--- src/rtl/guard_recovery_pkg.sv ---
// Shared types for the guard recovery sequencer: FSM state encoding and counter widths.
package guard_recovery_pkg;

  typedef enum logic [2:0] {
    ST_IDLE     = 3'd0,
    ST_ISOLATE  = 3'd1,
    ST_RESET    = 3'd2,
    ST_HOLD     = 3'd3,
    ST_CLEAR    = 3'd4,
    ST_RELEASE  = 3'd5,
    ST_WAIT_ACK = 3'd6
  } recovery_state_e;

  localparam int unsigned DefCntWidth    = 16;
  localparam int unsigned DefRecCntWidth = 8;

  typedef logic [DefCntWidth-1:0]    cycle_cnt_t;
  typedef logic [DefRecCntWidth-1:0] rec_cnt_t;

endpackage

--- src/rtl/guard_recovery_ctrl_delay_cnt.sv ---
// Loadable up-counter with sync clear and a terminal-match compare against a runtime limit.
module guard_delay_cnt #(
  parameter int unsigned Width = 16
) (
  input  logic             clk_i,
  input  logic             rst_ni,
  input  logic             clr_i,
  input  logic             en_i,
  input  logic             ld_i,
  input  logic [Width-1:0] ld_val_i,
  input  logic [Width-1:0] limit_i,
  output logic             match_o
);

  logic [Width-1:0] cnt_q;

  always_ff @(posedge clk_i or negedge rst_ni) begin
    if (!rst_ni)     cnt_q <= '0;
    else if (clr_i)  cnt_q <= '0;
    else if (ld_i)   cnt_q <= ld_val_i;
    else if (en_i)   cnt_q <= cnt_q + 1'b1;
  end

  assign match_o = (cnt_q == limit_i);

endmodule

--- src/rtl/guard_recovery_ctrl.sv ---
// Guard recovery sequencer: isolate, reset pulse, settle, clear guards, release.
// Optional GUARD_RECOVERY_SW_ACK_EN holds isolation in WAIT_ACK until sw_ack_i.
module guard_recovery_ctrl
  import guard_recovery_pkg::*;
#(
  parameter int unsigned CntWidth    = 16,
  parameter int unsigned RstCycles   = 16,
  parameter int unsigned HoldCycles  = 64,
  parameter int unsigned IsoTimeout  = 256,
  parameter int unsigned RecCntWidth = 8
) (
  input  logic                   clk_i,
  input  logic                   rst_ni,
  input  logic                   enable_i,
  input  logic                   wr_reset_req_i,
  input  logic                   rd_reset_req_i,
  input  logic                   isolated_i,
`ifdef GUARD_RECOVERY_SW_ACK_EN
  input  logic                   sw_ack_i,
`endif
  output logic                   isolate_o,
  output logic                   slv_rst_no,
  output logic                   reset_clear_o,
  output logic                   irq_o,
  output logic                   busy_o,
  output logic                   iso_timeout_o,
  output logic [RecCntWidth-1:0] recovery_cnt_o,
  output logic [2:0]             state_o
);

  // Terminal counts; HOLD with zero cycles still spends one pass-through cycle.
  localparam logic [CntWidth-1:0] IsoLim  = CntWidth'(IsoTimeout - 1);
  localparam logic [CntWidth-1:0] RstLim  = CntWidth'(RstCycles - 1);
  localparam logic [CntWidth-1:0] HoldLim = (HoldCycles == 0) ? '0 : CntWidth'(HoldCycles - 1);

  recovery_state_e       state_q, state_d;
  logic [CntWidth-1:0]   limit;
  logic                  cnt_match, tmo_set;
  logic                  isolate_d, slv_rst_n_d, clear_d, irq_d, busy_d;
  logic [RecCntWidth-1:0] rec_cnt_q, rec_cnt_d;
  logic                  isolate_q, slv_rst_n_q, clear_q, irq_q, busy_q, tmo_q;

  guard_delay_cnt #(.Width(CntWidth)) u_delay_cnt (
    .clk_i    (clk_i),
    .rst_ni   (rst_ni),
    .clr_i    (state_d != state_q),
    .en_i     (state_q != ST_IDLE),
    .ld_i     (1'b0),
    .ld_val_i ('0),
    .limit_i  (limit),
    .match_o  (cnt_match)
  );

  always_comb begin
    case (state_q)
      ST_ISOLATE: limit = IsoLim;
      ST_RESET:   limit = RstLim;
      ST_HOLD:    limit = HoldLim;
      default:    limit = '0;
    endcase
  end

  // State register plus registered outputs.
  always_ff @(posedge clk_i or negedge rst_ni) begin
    if (!rst_ni) begin
      state_q     <= ST_IDLE;
      isolate_q   <= 1'b0;
      slv_rst_n_q <= 1'b1;
      clear_q     <= 1'b0;
      irq_q       <= 1'b0;
      busy_q      <= 1'b0;
      tmo_q       <= 1'b0;
      rec_cnt_q   <= '0;
    end else begin
      state_q     <= state_d;
      isolate_q   <= isolate_d;
      slv_rst_n_q <= slv_rst_n_d;
      clear_q     <= clear_d;
      irq_q       <= irq_d;
      busy_q      <= busy_d;
      tmo_q       <= tmo_q | tmo_set;
      rec_cnt_q   <= rec_cnt_d;
    end
  end

  // Next-state logic; isolated_i beats a coincident timeout.
  always_comb begin
    state_d = state_q;
    tmo_set = 1'b0;
    case (state_q)
      ST_IDLE:    if (enable_i && (wr_reset_req_i || rd_reset_req_i)) state_d = ST_ISOLATE;
      ST_ISOLATE: begin
        if (isolated_i) state_d = ST_RESET;
        else if (cnt_match) begin
          state_d = ST_RESET;
          tmo_set = 1'b1;
        end
      end
      ST_RESET:   if (cnt_match) state_d = ST_HOLD;
      ST_HOLD:    if (cnt_match) state_d = ST_CLEAR;
`ifdef GUARD_RECOVERY_SW_ACK_EN
      ST_CLEAR:    state_d = ST_WAIT_ACK;
      ST_WAIT_ACK: if (sw_ack_i) state_d = ST_RELEASE;
`else
      ST_CLEAR:    state_d = ST_RELEASE;
`endif
      ST_RELEASE: if (!isolated_i) state_d = ST_IDLE;
      default:    state_d = ST_IDLE;
    endcase
  end

  // Outputs are decoded from the next state so they line up with state_o.
  always_comb begin
    isolate_d   = state_d inside {ST_ISOLATE, ST_RESET, ST_HOLD, ST_CLEAR, ST_WAIT_ACK};
    slv_rst_n_d = (state_d != ST_RESET);
    clear_d     = (state_d == ST_CLEAR);
    irq_d       = (state_q == ST_IDLE) && (state_d == ST_ISOLATE);
    busy_d      = (state_d != ST_IDLE);
    rec_cnt_d   = rec_cnt_q;
    if (state_d == ST_CLEAR && state_q != ST_CLEAR && rec_cnt_q != '1)
      rec_cnt_d = rec_cnt_q + 1'b1;
  end

  assign isolate_o      = isolate_q;
  assign slv_rst_no     = slv_rst_n_q;
  assign reset_clear_o  = clear_q;
  assign irq_o          = irq_q;
  assign busy_o         = busy_q;
  assign iso_timeout_o  = tmo_q;
  assign recovery_cnt_o = rec_cnt_q;
  assign state_o        = state_q;

endmodule

--- config.mk ---
export PLATFORM = ihp-sg13g2
export DESIGN_NAME = guard_recovery_ctrl
export DESIGN_NICKNAME = d
export VERILOG_FILES = /design/src/rtl/guard_recovery_pkg.sv /design/src/rtl/guard_recovery_ctrl_delay_cnt.sv /design/src/rtl/guard_recovery_ctrl.sv
export SDC_FILE = /design/constraint.sdc
export NUM_CORES = 1
export LEC_CHECK = 0
export BUFFER_PORTS_ARGS = -buffer_cell sg13g2_buf_2
export CORE_MARGIN = 22
export CORE_UTILIZATION = 45
export CTS_CLUSTER_SIZE = 5
export DETAILED_ROUTE_END_ITERATION = 7
export PLACE_DENSITY = 0.73
export SLEW_MARGIN = 20
export SYNTH_ARGS = -nofsm -noshare
export SYNTH_HDL_FRONTEND = slang
export SYNTH_SLANG_ARGS = --single-unit
--- constraint.sdc ---
create_clock -name clk_i -period 2 [get_ports clk_i]
set_clock_uncertainty 0.15 [all_clocks]
set_input_delay 0.4 -clock clk_i [delete_from_list [all_inputs] [get_ports clk_i]]
set_output_delay 0.4 -clock clk_i [all_outputs]
set_load 0.01 [all_outputs]
==> results of run 1 <==
==> routing by layer <==
metal   wire length (um)  part of all wire [%]  track usage [%]
Metal3              2100                    42             6.99
Metal4                69                   1.4                0
Metal5                 0                     0                0
Metal2              2880                    57             12.9
==> layout by cell type (no fill, tap or decap), drive strengths merged, types with 2 or more instances in the layout <==
cell type	netlist	layout
and2	4	4
nor2	9	9
xor2	10	10
or2	5	5
mux2	2	2
nor2b	2	2
nor3	4	4
xnor2	12	12
nand2b	2	2
dfrbpq	33	33
o21ai	3	3
inv	7	14
a21o	5	5
nand3	9	9
a21oi	19	19
nor4	6	6
a22oi	3	3
buf	7	46
nand4	12	12
nand2	13	13
a221oi	2	2
==> power by group through the flow <==
stage               clock network (mW)  registers, mW  logic [mW]
floorplan                            0          0.882     0.00100
global route                     0.376          0.870      0.0165
CTS                              0.347          0.871      0.0149
global placement                     0          0.881      0.0146
finish                           0.332          0.871      0.0145
detailed placement                   0          0.881      0.0147
==> kinds of logic after synthesis <==
group	share of synthesized area [%]
flip-flops	51.7
buffers and inverters	5.63
XOR/XNOR	10.2
AO/OA/AOI/OAI	10.7
multiplexers	1.16
AND/OR/NAND/NOR	20.5
==> worst max path at each step <==
stage | end | slack [ns] | cells after the start
after floorplan | u_delay_cnt.cnt_q[10] | 0.56 | 7
after global placement | u_delay_cnt.cnt_q[14] | 0.39 | 6
after detailed placement | u_delay_cnt.cnt_q[8] | 0.32 | 6
after CTS | u_delay_cnt.cnt_q[11] | 0.31 | 6
after global routing | u_delay_cnt.cnt_q[8] | 0.12 | 6
final | u_delay_cnt.cnt_q[8] | 0.31 | 6
==> layout make-up <==
type                    count  area (um^2)
inverters                   7         38.1
clock buffers               9          131
multi-input cells         125         1330
repair buffers             37          310
fillers                   383         3120
flip-flops and latches     33         1620
clock inverters             7         38.1
==> worst max-delay path, stage by stage (launching register included) <==
cell and delay [ns]:
dfrbpq_1 0.23, nand4_1 0.24, or3_1 0.19, a22oi_1 0.25, a21o_1 0.21, buf_1 0.19
a21oi_1 0.11
==> stage by stage <==
step | utilization, % | hold WS, ns
floorplan | - | 0.141
global placement | 50.0 | 0.125
detailed placement | 50.0 | 0.137
CTS | 52.6 | 0.148
global route | 52.6 | 0.150
finish | 52.6 | 0.143
==> impl_metrics.toml, run 1 <==
[status]
status = "finished clean"

[timing]
timing.final.crit_share_pct = 84.6
grt_setup_unrepaired = "false"
timing.fmax_mhz = 591
setup_violations = 0
slew_viol_final = 0
fin_crit_ns = 1.69
hold_viol_final = 0
layout_setup_ws_ns = 0.309
slew_headroom_pct = 83.1
drv_fanout = 0
final.setup.tns_ns = 0
worstMarginPinSlew_ns = 0.423

[finish]
n_antenna_cell = 0
drive_gt1_share_pct = 16.5
largest_register_ff_count = 16
num-nets-final = 219
largest_register = "u_delay_cnt.cnt_q"
areaGrowthSynthToFinish_pct = 10.9
layout.cells.non_filler = 218
fin_area_um2 = 3470

[logic_synthesis]
syn-cell-area_um2 = 3130
synth.avg_cell_area_um2 = 18.2
yosysMostFrequentCell = "dfrbpq_1"
yosysUniqueCellTypes = 31
synth_seq_cells = 33
syn_nets = 178
ys.flop_type = "dfrbpq_1"
synthCells = 172
ys_warn_count = 1
synth.area.top_cells = "dfrbpq_1 (52%), xnor2_1 (5.6%), a21oi_1 (4.9%)"
synth_commonest_cells = "dfrbpq_1 (33), a21oi_1 (17), nand2_1 (13)"
yosysTopAreaCell = "dfrbpq_1"
yosysSeqAreaShare_pct = 51.7
synth.top_cell.area_share_pct = 51.7

[cts]
post_cts_resize_count = 0
htree_num_levels = 3
post-cts-setup-buffers = 0
cts_made_buffers = 9
hold_buffers = 0
clkLatencyLatePin_ns = 0.22
path_clk_slew_ns = 0.04
clock-sinks = 33
cts-root-buf = "buf_4"
cts_tree = "done"
ctsLongestPathBuffers = 2

[pwr]
sw_frac_of_total_pct = 13.7
leakage_nw = 208
ir_drop_mv = 1.85
pwr-share-clk_pct = 27.3
pwr-share-comb_pct = 1.2
power.total_mw = 1.22
p_per_area_nw_per_um2 = 351
sequentialPowerShare_pct = 71.5
intPower_mw = 1.05
switchingPower_uw = 167

[placed_design]
place_congestion = 0.490
dpl_cell_area_um2 = 3300
dp_hpwl_mm = 3.78
portBuffers = 22
dp.cells = 202
preCtsSetupSlack_ns = 0.325

[critical_path]
cp-end-kind = "flop"
reg2reg_depth = 6
crit_start = "u_delay_cnt.cnt_q[0]"
crit_type = "reg -> reg"
crit_arrival_ns = 1.63
cp_max_fo = 8
cp-start-kind = "flop"
reg2reg_slack_ns = 0.31
required_ns = 1.94
r2r-end = "u_delay_cnt.cnt_q[8]"
timing.rr.start = "u_delay_cnt.cnt_q[0]"

[global_route]
grt_max_degree = 9
grt_overflow = 0
grt_pass1_vias = 1404
grt_pass1_wl_mm = 8.37
grtUsageTotal_pct = 4.78
antenna_found_initial = 0

[floorplanning]
core_region_area_um2 = 6590
row_count = 21
tapCellCount = 0
initial_utilization_pct = 47.4
dieArea_um2 = 16200
num_io_pins = 23
die_h_um = 127
die_x_um = 127

[drt]
drt_wl_total_mm = 5.06
wl_per_cell_um = 23.2
vias_per_cell = 5.91
drcViolationCount = 0
num_vias = 1289
dr.first_iter.drc_count = 127
first_pass_iters = 4
antenna_left = 0

[min_path]
hold_depth = 1
hp-class = "reg -> reg"
whs_endpoint = "iso_timeout_o"
min_from = "iso_timeout_o"

[job]
max_cap_viol_count = 0
Note: power is estimated with default switching activity, not from simulation.
==> inputs of run 2 (changes only) <==
- clock period: 2 -> 1.77 ns (I/O delays scaled with it)
==> run 2 against run 1 <==
Compared with the run above: final cell count rose by 1.8%; sequential cell count did not move; final area rose by 0.84%; largest cell class unchanged; critical path type unchanged; critical endpoint is now recovery_cnt_o[7]; clock power rose by 13%.
==> impl_metrics.toml, run 2 (synthesis gave the netlist of run 1 again) <==
[finish]
fin_area_um2 = 3500
num-nets-final = 223
layout_common_cells = "dfrbpq_1 (33), buf_2 (23), buf_1 (18), a21oi_1 (17), inv_1 (14)"
drive_gt1_share_pct = 16.2
areaGrowthSynthToFinish_pct = 11.8
n_antenna_cell = 0
final_common_cell = "dfrbpq_1"
largest_register = "u_delay_cnt.cnt_q"
largest_register_ff_count = 16

[drt]
drt_wl_total_mm = 4.89
vias_per_cell = 6.01
dr.first_iter.drc_count = 52
drcViolationCount = 0
wl_per_cell_um = 22.0
antenna_left = 0
num_vias = 1335
first_pass_iters = 4

[cts]
cts_made_buffers = 9
clkLatencyLatePin_ns = 0.22
ctsLongestPathBuffers = 2
cts-root-buf = "buf_4"
hold_buffers = 0
post-cts-setup-buffers = 0
cts_tree = "done"
clock-sinks = 33
post_cts_resize_count = 0
path_clk_slew_ns = 0.04
htree_num_levels = 3

[critical_path]
crit_type = "reg -> reg"
required_ns = 1.73
crit_arrival_ns = 1.54
cp_max_fo = 8
cp-start-kind = "flop"
cp-end-kind = "flop"

[floorplanning]
core_region_area_um2 = 6590
row_count = 21
die_h_um = 127
num_io_pins = 23
dieArea_um2 = 16200
tapCellCount = 0
die_x_um = 127
initial_utilization_pct = 47.4

[pwr]
ir_drop_mv = 2.35
sequentialPowerShare_pct = 71.5
intPower_mw = 1.19
pwr-share-comb_pct = 1.2
switchingPower_uw = 190
leakage_nw = 206
p_per_area_nw_per_um2 = 394
sw_frac_of_total_pct = 13.8
pwr-share-clk_pct = 27.3

[timing]
grt_setup_unrepaired = "false"
worstMarginPinSlew_ns = 0.364
slew_viol_final = 0
drv_fanout = 0
timing.final.crit_share_pct = 89.5
timing.fmax_mhz = 631
layout_setup_ws_ns = 0.185
fin_crit_ns = 1.58
hold_viol_final = 0
final.setup.tns_ns = 0
whs_ns = 0.133
slew_headroom_pct = 85.5
setup_violations = 0

[placed_design]
preCtsSetupSlack_ns = 0.227
portBuffers = 22
dpl_cell_area_um2 = 3330
dp_hpwl_mm = 3.73
place_congestion = 0.490

[global_route]
grt_pass1_wl_mm = 8.06
grt_max_degree = 9
metal2_usage_pct = 11.7
grt_pass1_vias = 1398
antenna_found_initial = 0
grt.metal3_usage_pct = 7.31
globalRoutemetal4Util_pct = 0
grtUsageTotal_pct = 4.62
grt_overflow = 0
busiest_layer = "Metal2"

[job]
max_cap_viol_count = 0

[status]
status = "finished clean"

[min_path]
hp-class = "reg -> reg"
## run 2: cell types whose count changed in the layout (fill, tap and decap cells not counted), sizes merged
cell and delta:
buf +4
## run 2: cell type report
class,instances,area (um^2)
clock buffers,9,131
inverters,7,38.1
clock inverters,7,38.1
fillers,385,3100
flip-flops and latches,33,1620
multi-input cells,125,1330
repair buffers,41,339
## run 2: power groups by stage
stage	Clock, mW	Sequential, mW	Combinational, mW
finish	0.376	0.985	0.0169
global route	0.416	0.983	0.0191
CTS	0.388	0.984	0.0173
detailed placement	0	0.996	0.0173
global placement	0	0.996	0.0173
floorplan	0	0.996	0.00113
## run 2: path summary, 6_finish.rpt
check                              startpoint                    to  slack (ns)  cells past startpoint
max in group asynchronous              rst_ni            state_o[2]        0.95                      2
worst max-delay path               state_o[0]     recovery_cnt_o[7]        0.19                      8
worst max register to register     state_o[0]     recovery_cnt_o[7]        0.19                      8
worst min register to register  iso_timeout_o         iso_timeout_o        0.13                      1
min in group asynchronous              rst_ni  u_delay_cnt.cnt_q[9]        0.22                      1
worst min-delay path            iso_timeout_o         iso_timeout_o        0.13                      1
## run 2: worst max-delay path, stage by stage, from the launching register on
cell and delay, ns:
dfrbpq_1 0.27, buf_1 0.12, nor2_1 0.06, or3_1 0.16, a22oi_1 0.11, buf_1 0.16, buf_2 0.15, and4_1 0.19
a21o_1 0.10
## run 2: per-layer routing
metal	wire length [um]	share of wire [%]
Metal5	0	0
Metal4	173	3.5
Metal3	2140	44
Metal2	2580	53
## run 2: stage by stage
stage	util [%]	cells	power (mW)
finish	53.0	222	1.38
CTS	53.0	222	1.39
global route	53.0	222	1.42
floorplan	-	172	0.997
detailed placement	50.5	206	1.01
global placement	50.5	206	1.01
==> inputs of run 3 (changes only) <==
- MAX_ROUTING_LAYER: default -> Metal4
==> run 3 against run 2 <==
Compared with the run above: die area unchanged; largest cell class unchanged; highest routed layer unchanged; critical path depth unchanged; largest power group unchanged; fmax rose by 0.27%; non-clock buffer count unchanged.
==> impl_metrics.toml, run 3 (synthesis gave the netlist of run 1 again) <==
[status]
status = "finished clean"

[drt]
num_vias = 1328
vias_per_cell = 5.98
drcViolationCount = 0
wl_metal4_um = 81
antenna_left = 0
wl_metal2_mm = 2.69
drt_wl_total_mm = 4.93
dr.first_iter.drc_count = 62
first_pass_iters = 4
metal3_length_mm = 2.16
wl_per_cell_um = 22.2

[timing]
final.setup.tns_ns = 0
drv_fanout = 0
worstMarginPinSlew_ns = 0.387
slew_headroom_pct = 84.6
hold_viol_final = 0
fin_crit_ns = 1.58
timing.fmax_mhz = 633
timing.final.crit_share_pct = 89.3
setup_violations = 0
slew_viol_final = 0
grt_setup_unrepaired = "false"

[critical_path]
crit_arrival_ns = 1.54
crit_family = "buffers and inverters"
path_common_cell = "buf_1"
reg2reg_slack_ns = 0.19
r2r-end = "recovery_cnt_o[7]"
required_ns = 1.73
crit_type = "reg -> reg"
cp_max_fo = 8
slowest_delay_ns = 0.27
cp-start-kind = "flop"
critPathSlowestCell = "dfrbpq_1"
reg2reg_depth = 8
cp-end-kind = "flop"
critical_path.cell_chain = "buf_1, nor2_1, or3_1, a22oi_1, buf_1, buf_2, and4_1, a21o_1"
critical_path_buf_inv_count = 3
timing.rr.start = "state_o[0]"

[global_route]
grtUsageTotal_pct = 6.46
grt_pass1_wl_mm = 8.06
grt_pass1_vias = 1403
grt_max_degree = 9
antenna_found_initial = 0
grt_overflow = 0

[cts]
cts_made_buffers = 9
ctsLongestPathBuffers = 2
post_cts_resize_count = 0
htree_num_levels = 3
clkLatencyLatePin_ns = 0.23
post-cts-setup-buffers = 0
cts-root-buf = "buf_4"
hold_buffers = 0
clock-sinks = 33
path_clk_slew_ns = 0.04
cts_tree = "done"

[placed_design]
place_congestion = 0.603
portBuffers = 22
dp_hpwl_mm = 3.73

[pwr]
ir_drop_mv = 2.35
power.total_mw = 1.38
leakage_nw = 206
p_per_area_nw_per_um2 = 395

[finish]
areaGrowthSynthToFinish_pct = 11.8
final_util_pct = 53.0
layout_common_cells = "dfrbpq_1 (33), buf_2 (23), buf_1 (18), a21oi_1 (17), inv_1 (14)"
num-nets-final = 223
largest_register_ff_count = 16
n_antenna_cell = 0
n_fill_cell = 385
largest_register = "u_delay_cnt.cnt_q"
final_common_cell = "dfrbpq_1"
drive_gt1_share_pct = 16.2

[floorplanning]
die_x_um = 127
num_io_pins = 23
core_region_area_um2 = 6590
initial_utilization_pct = 47.4
row_count = 21
die_h_um = 127
dieArea_um2 = 16200
tapCellCount = 0

[min_path]
whs_endpoint = "iso_timeout_o"
hold_depth = 1
min_from = "iso_timeout_o"
hp-class = "reg -> reg"

[job]
max_cap_viol_count = 0
[run 3: cell counts in the layout (fill, tap and decap cells not counted)]
No cell type changed its count.
[run 3: layout make-up]
cell class	instances	area [um^2]	share of cell area, %
clock buffers	9	131	3.74
clock inverters	7	38.1	1.09
inverters	7	38.1	1.09
multi-input cells	125	1330	38.1
flip-flops and latches	33	1620	46.2
repair buffers	41	339	9.70
[run 3: worst max-delay path by stage]
stage | start | slack, ns | cells after the start | to
6_report | state_o[0] | 0.19 | 8 | recovery_cnt_o[7]
5_1_grt | u_delay_cnt.cnt_q[2] | 0.05 | 6 | u_delay_cnt.cnt_q[15]
4_1_cts | state_o[0] | 0.21 | 7 | recovery_cnt_o[7]
3_5_place_dp | state_o[0] | 0.23 | 8 | recovery_cnt_o[7]
3_3_place_gp | state_o[0] | 0.22 | 6 | recovery_cnt_o[5]
2_1_floorplan | state_o[0] | 0.33 | 7 | u_delay_cnt.cnt_q[10]
[run 3: worst register-to-register path, stage by stage, from the launching register on]
cell      delay (ns)
dfrbpq_1        0.27
buf_1           0.12
nor2_1          0.06
or3_1           0.16
a22oi_1         0.10
buf_1           0.16
buf_2           0.15
and4_1          0.19
a21o_1          0.10
[run 3: power by group]
| group | switching [mW] | internal (mW) |
|---|---|---|
| Clock | 0.181 | 0.198 |
| Sequential | 0 | 0.985 |
| Combinational | 0.0118 | 0.00504 |
[run 3: per-layer routing]
layer   global-route usage, %  part of all wire, %  vias up
Metal1                      -                    -      727
Metal5                      -                    0        -
Metal3                   6.99                   44       18
Metal4                      0                  1.6        0
Metal2                   12.2                   55      583
[run 3: per-stage QoR]
| stage | hold slack [ns] | worst slack [ns] | std cells | cell area [um^2] |
|---|---|---|---|---|
| floorplan | 0.141 | 0.334 | 172 | 3130 |
| global placement | 0.123 | 0.219 | 206 | 3330 |
| detailed placement | 0.127 | 0.227 | 206 | 3330 |
| CTS | 0.137 | 0.210 | 222 | 3500 |
| global route | 0.147 | 0.0514 | 222 | 3500 |
| finish | 0.133 | 0.190 | 222 | 3500 |
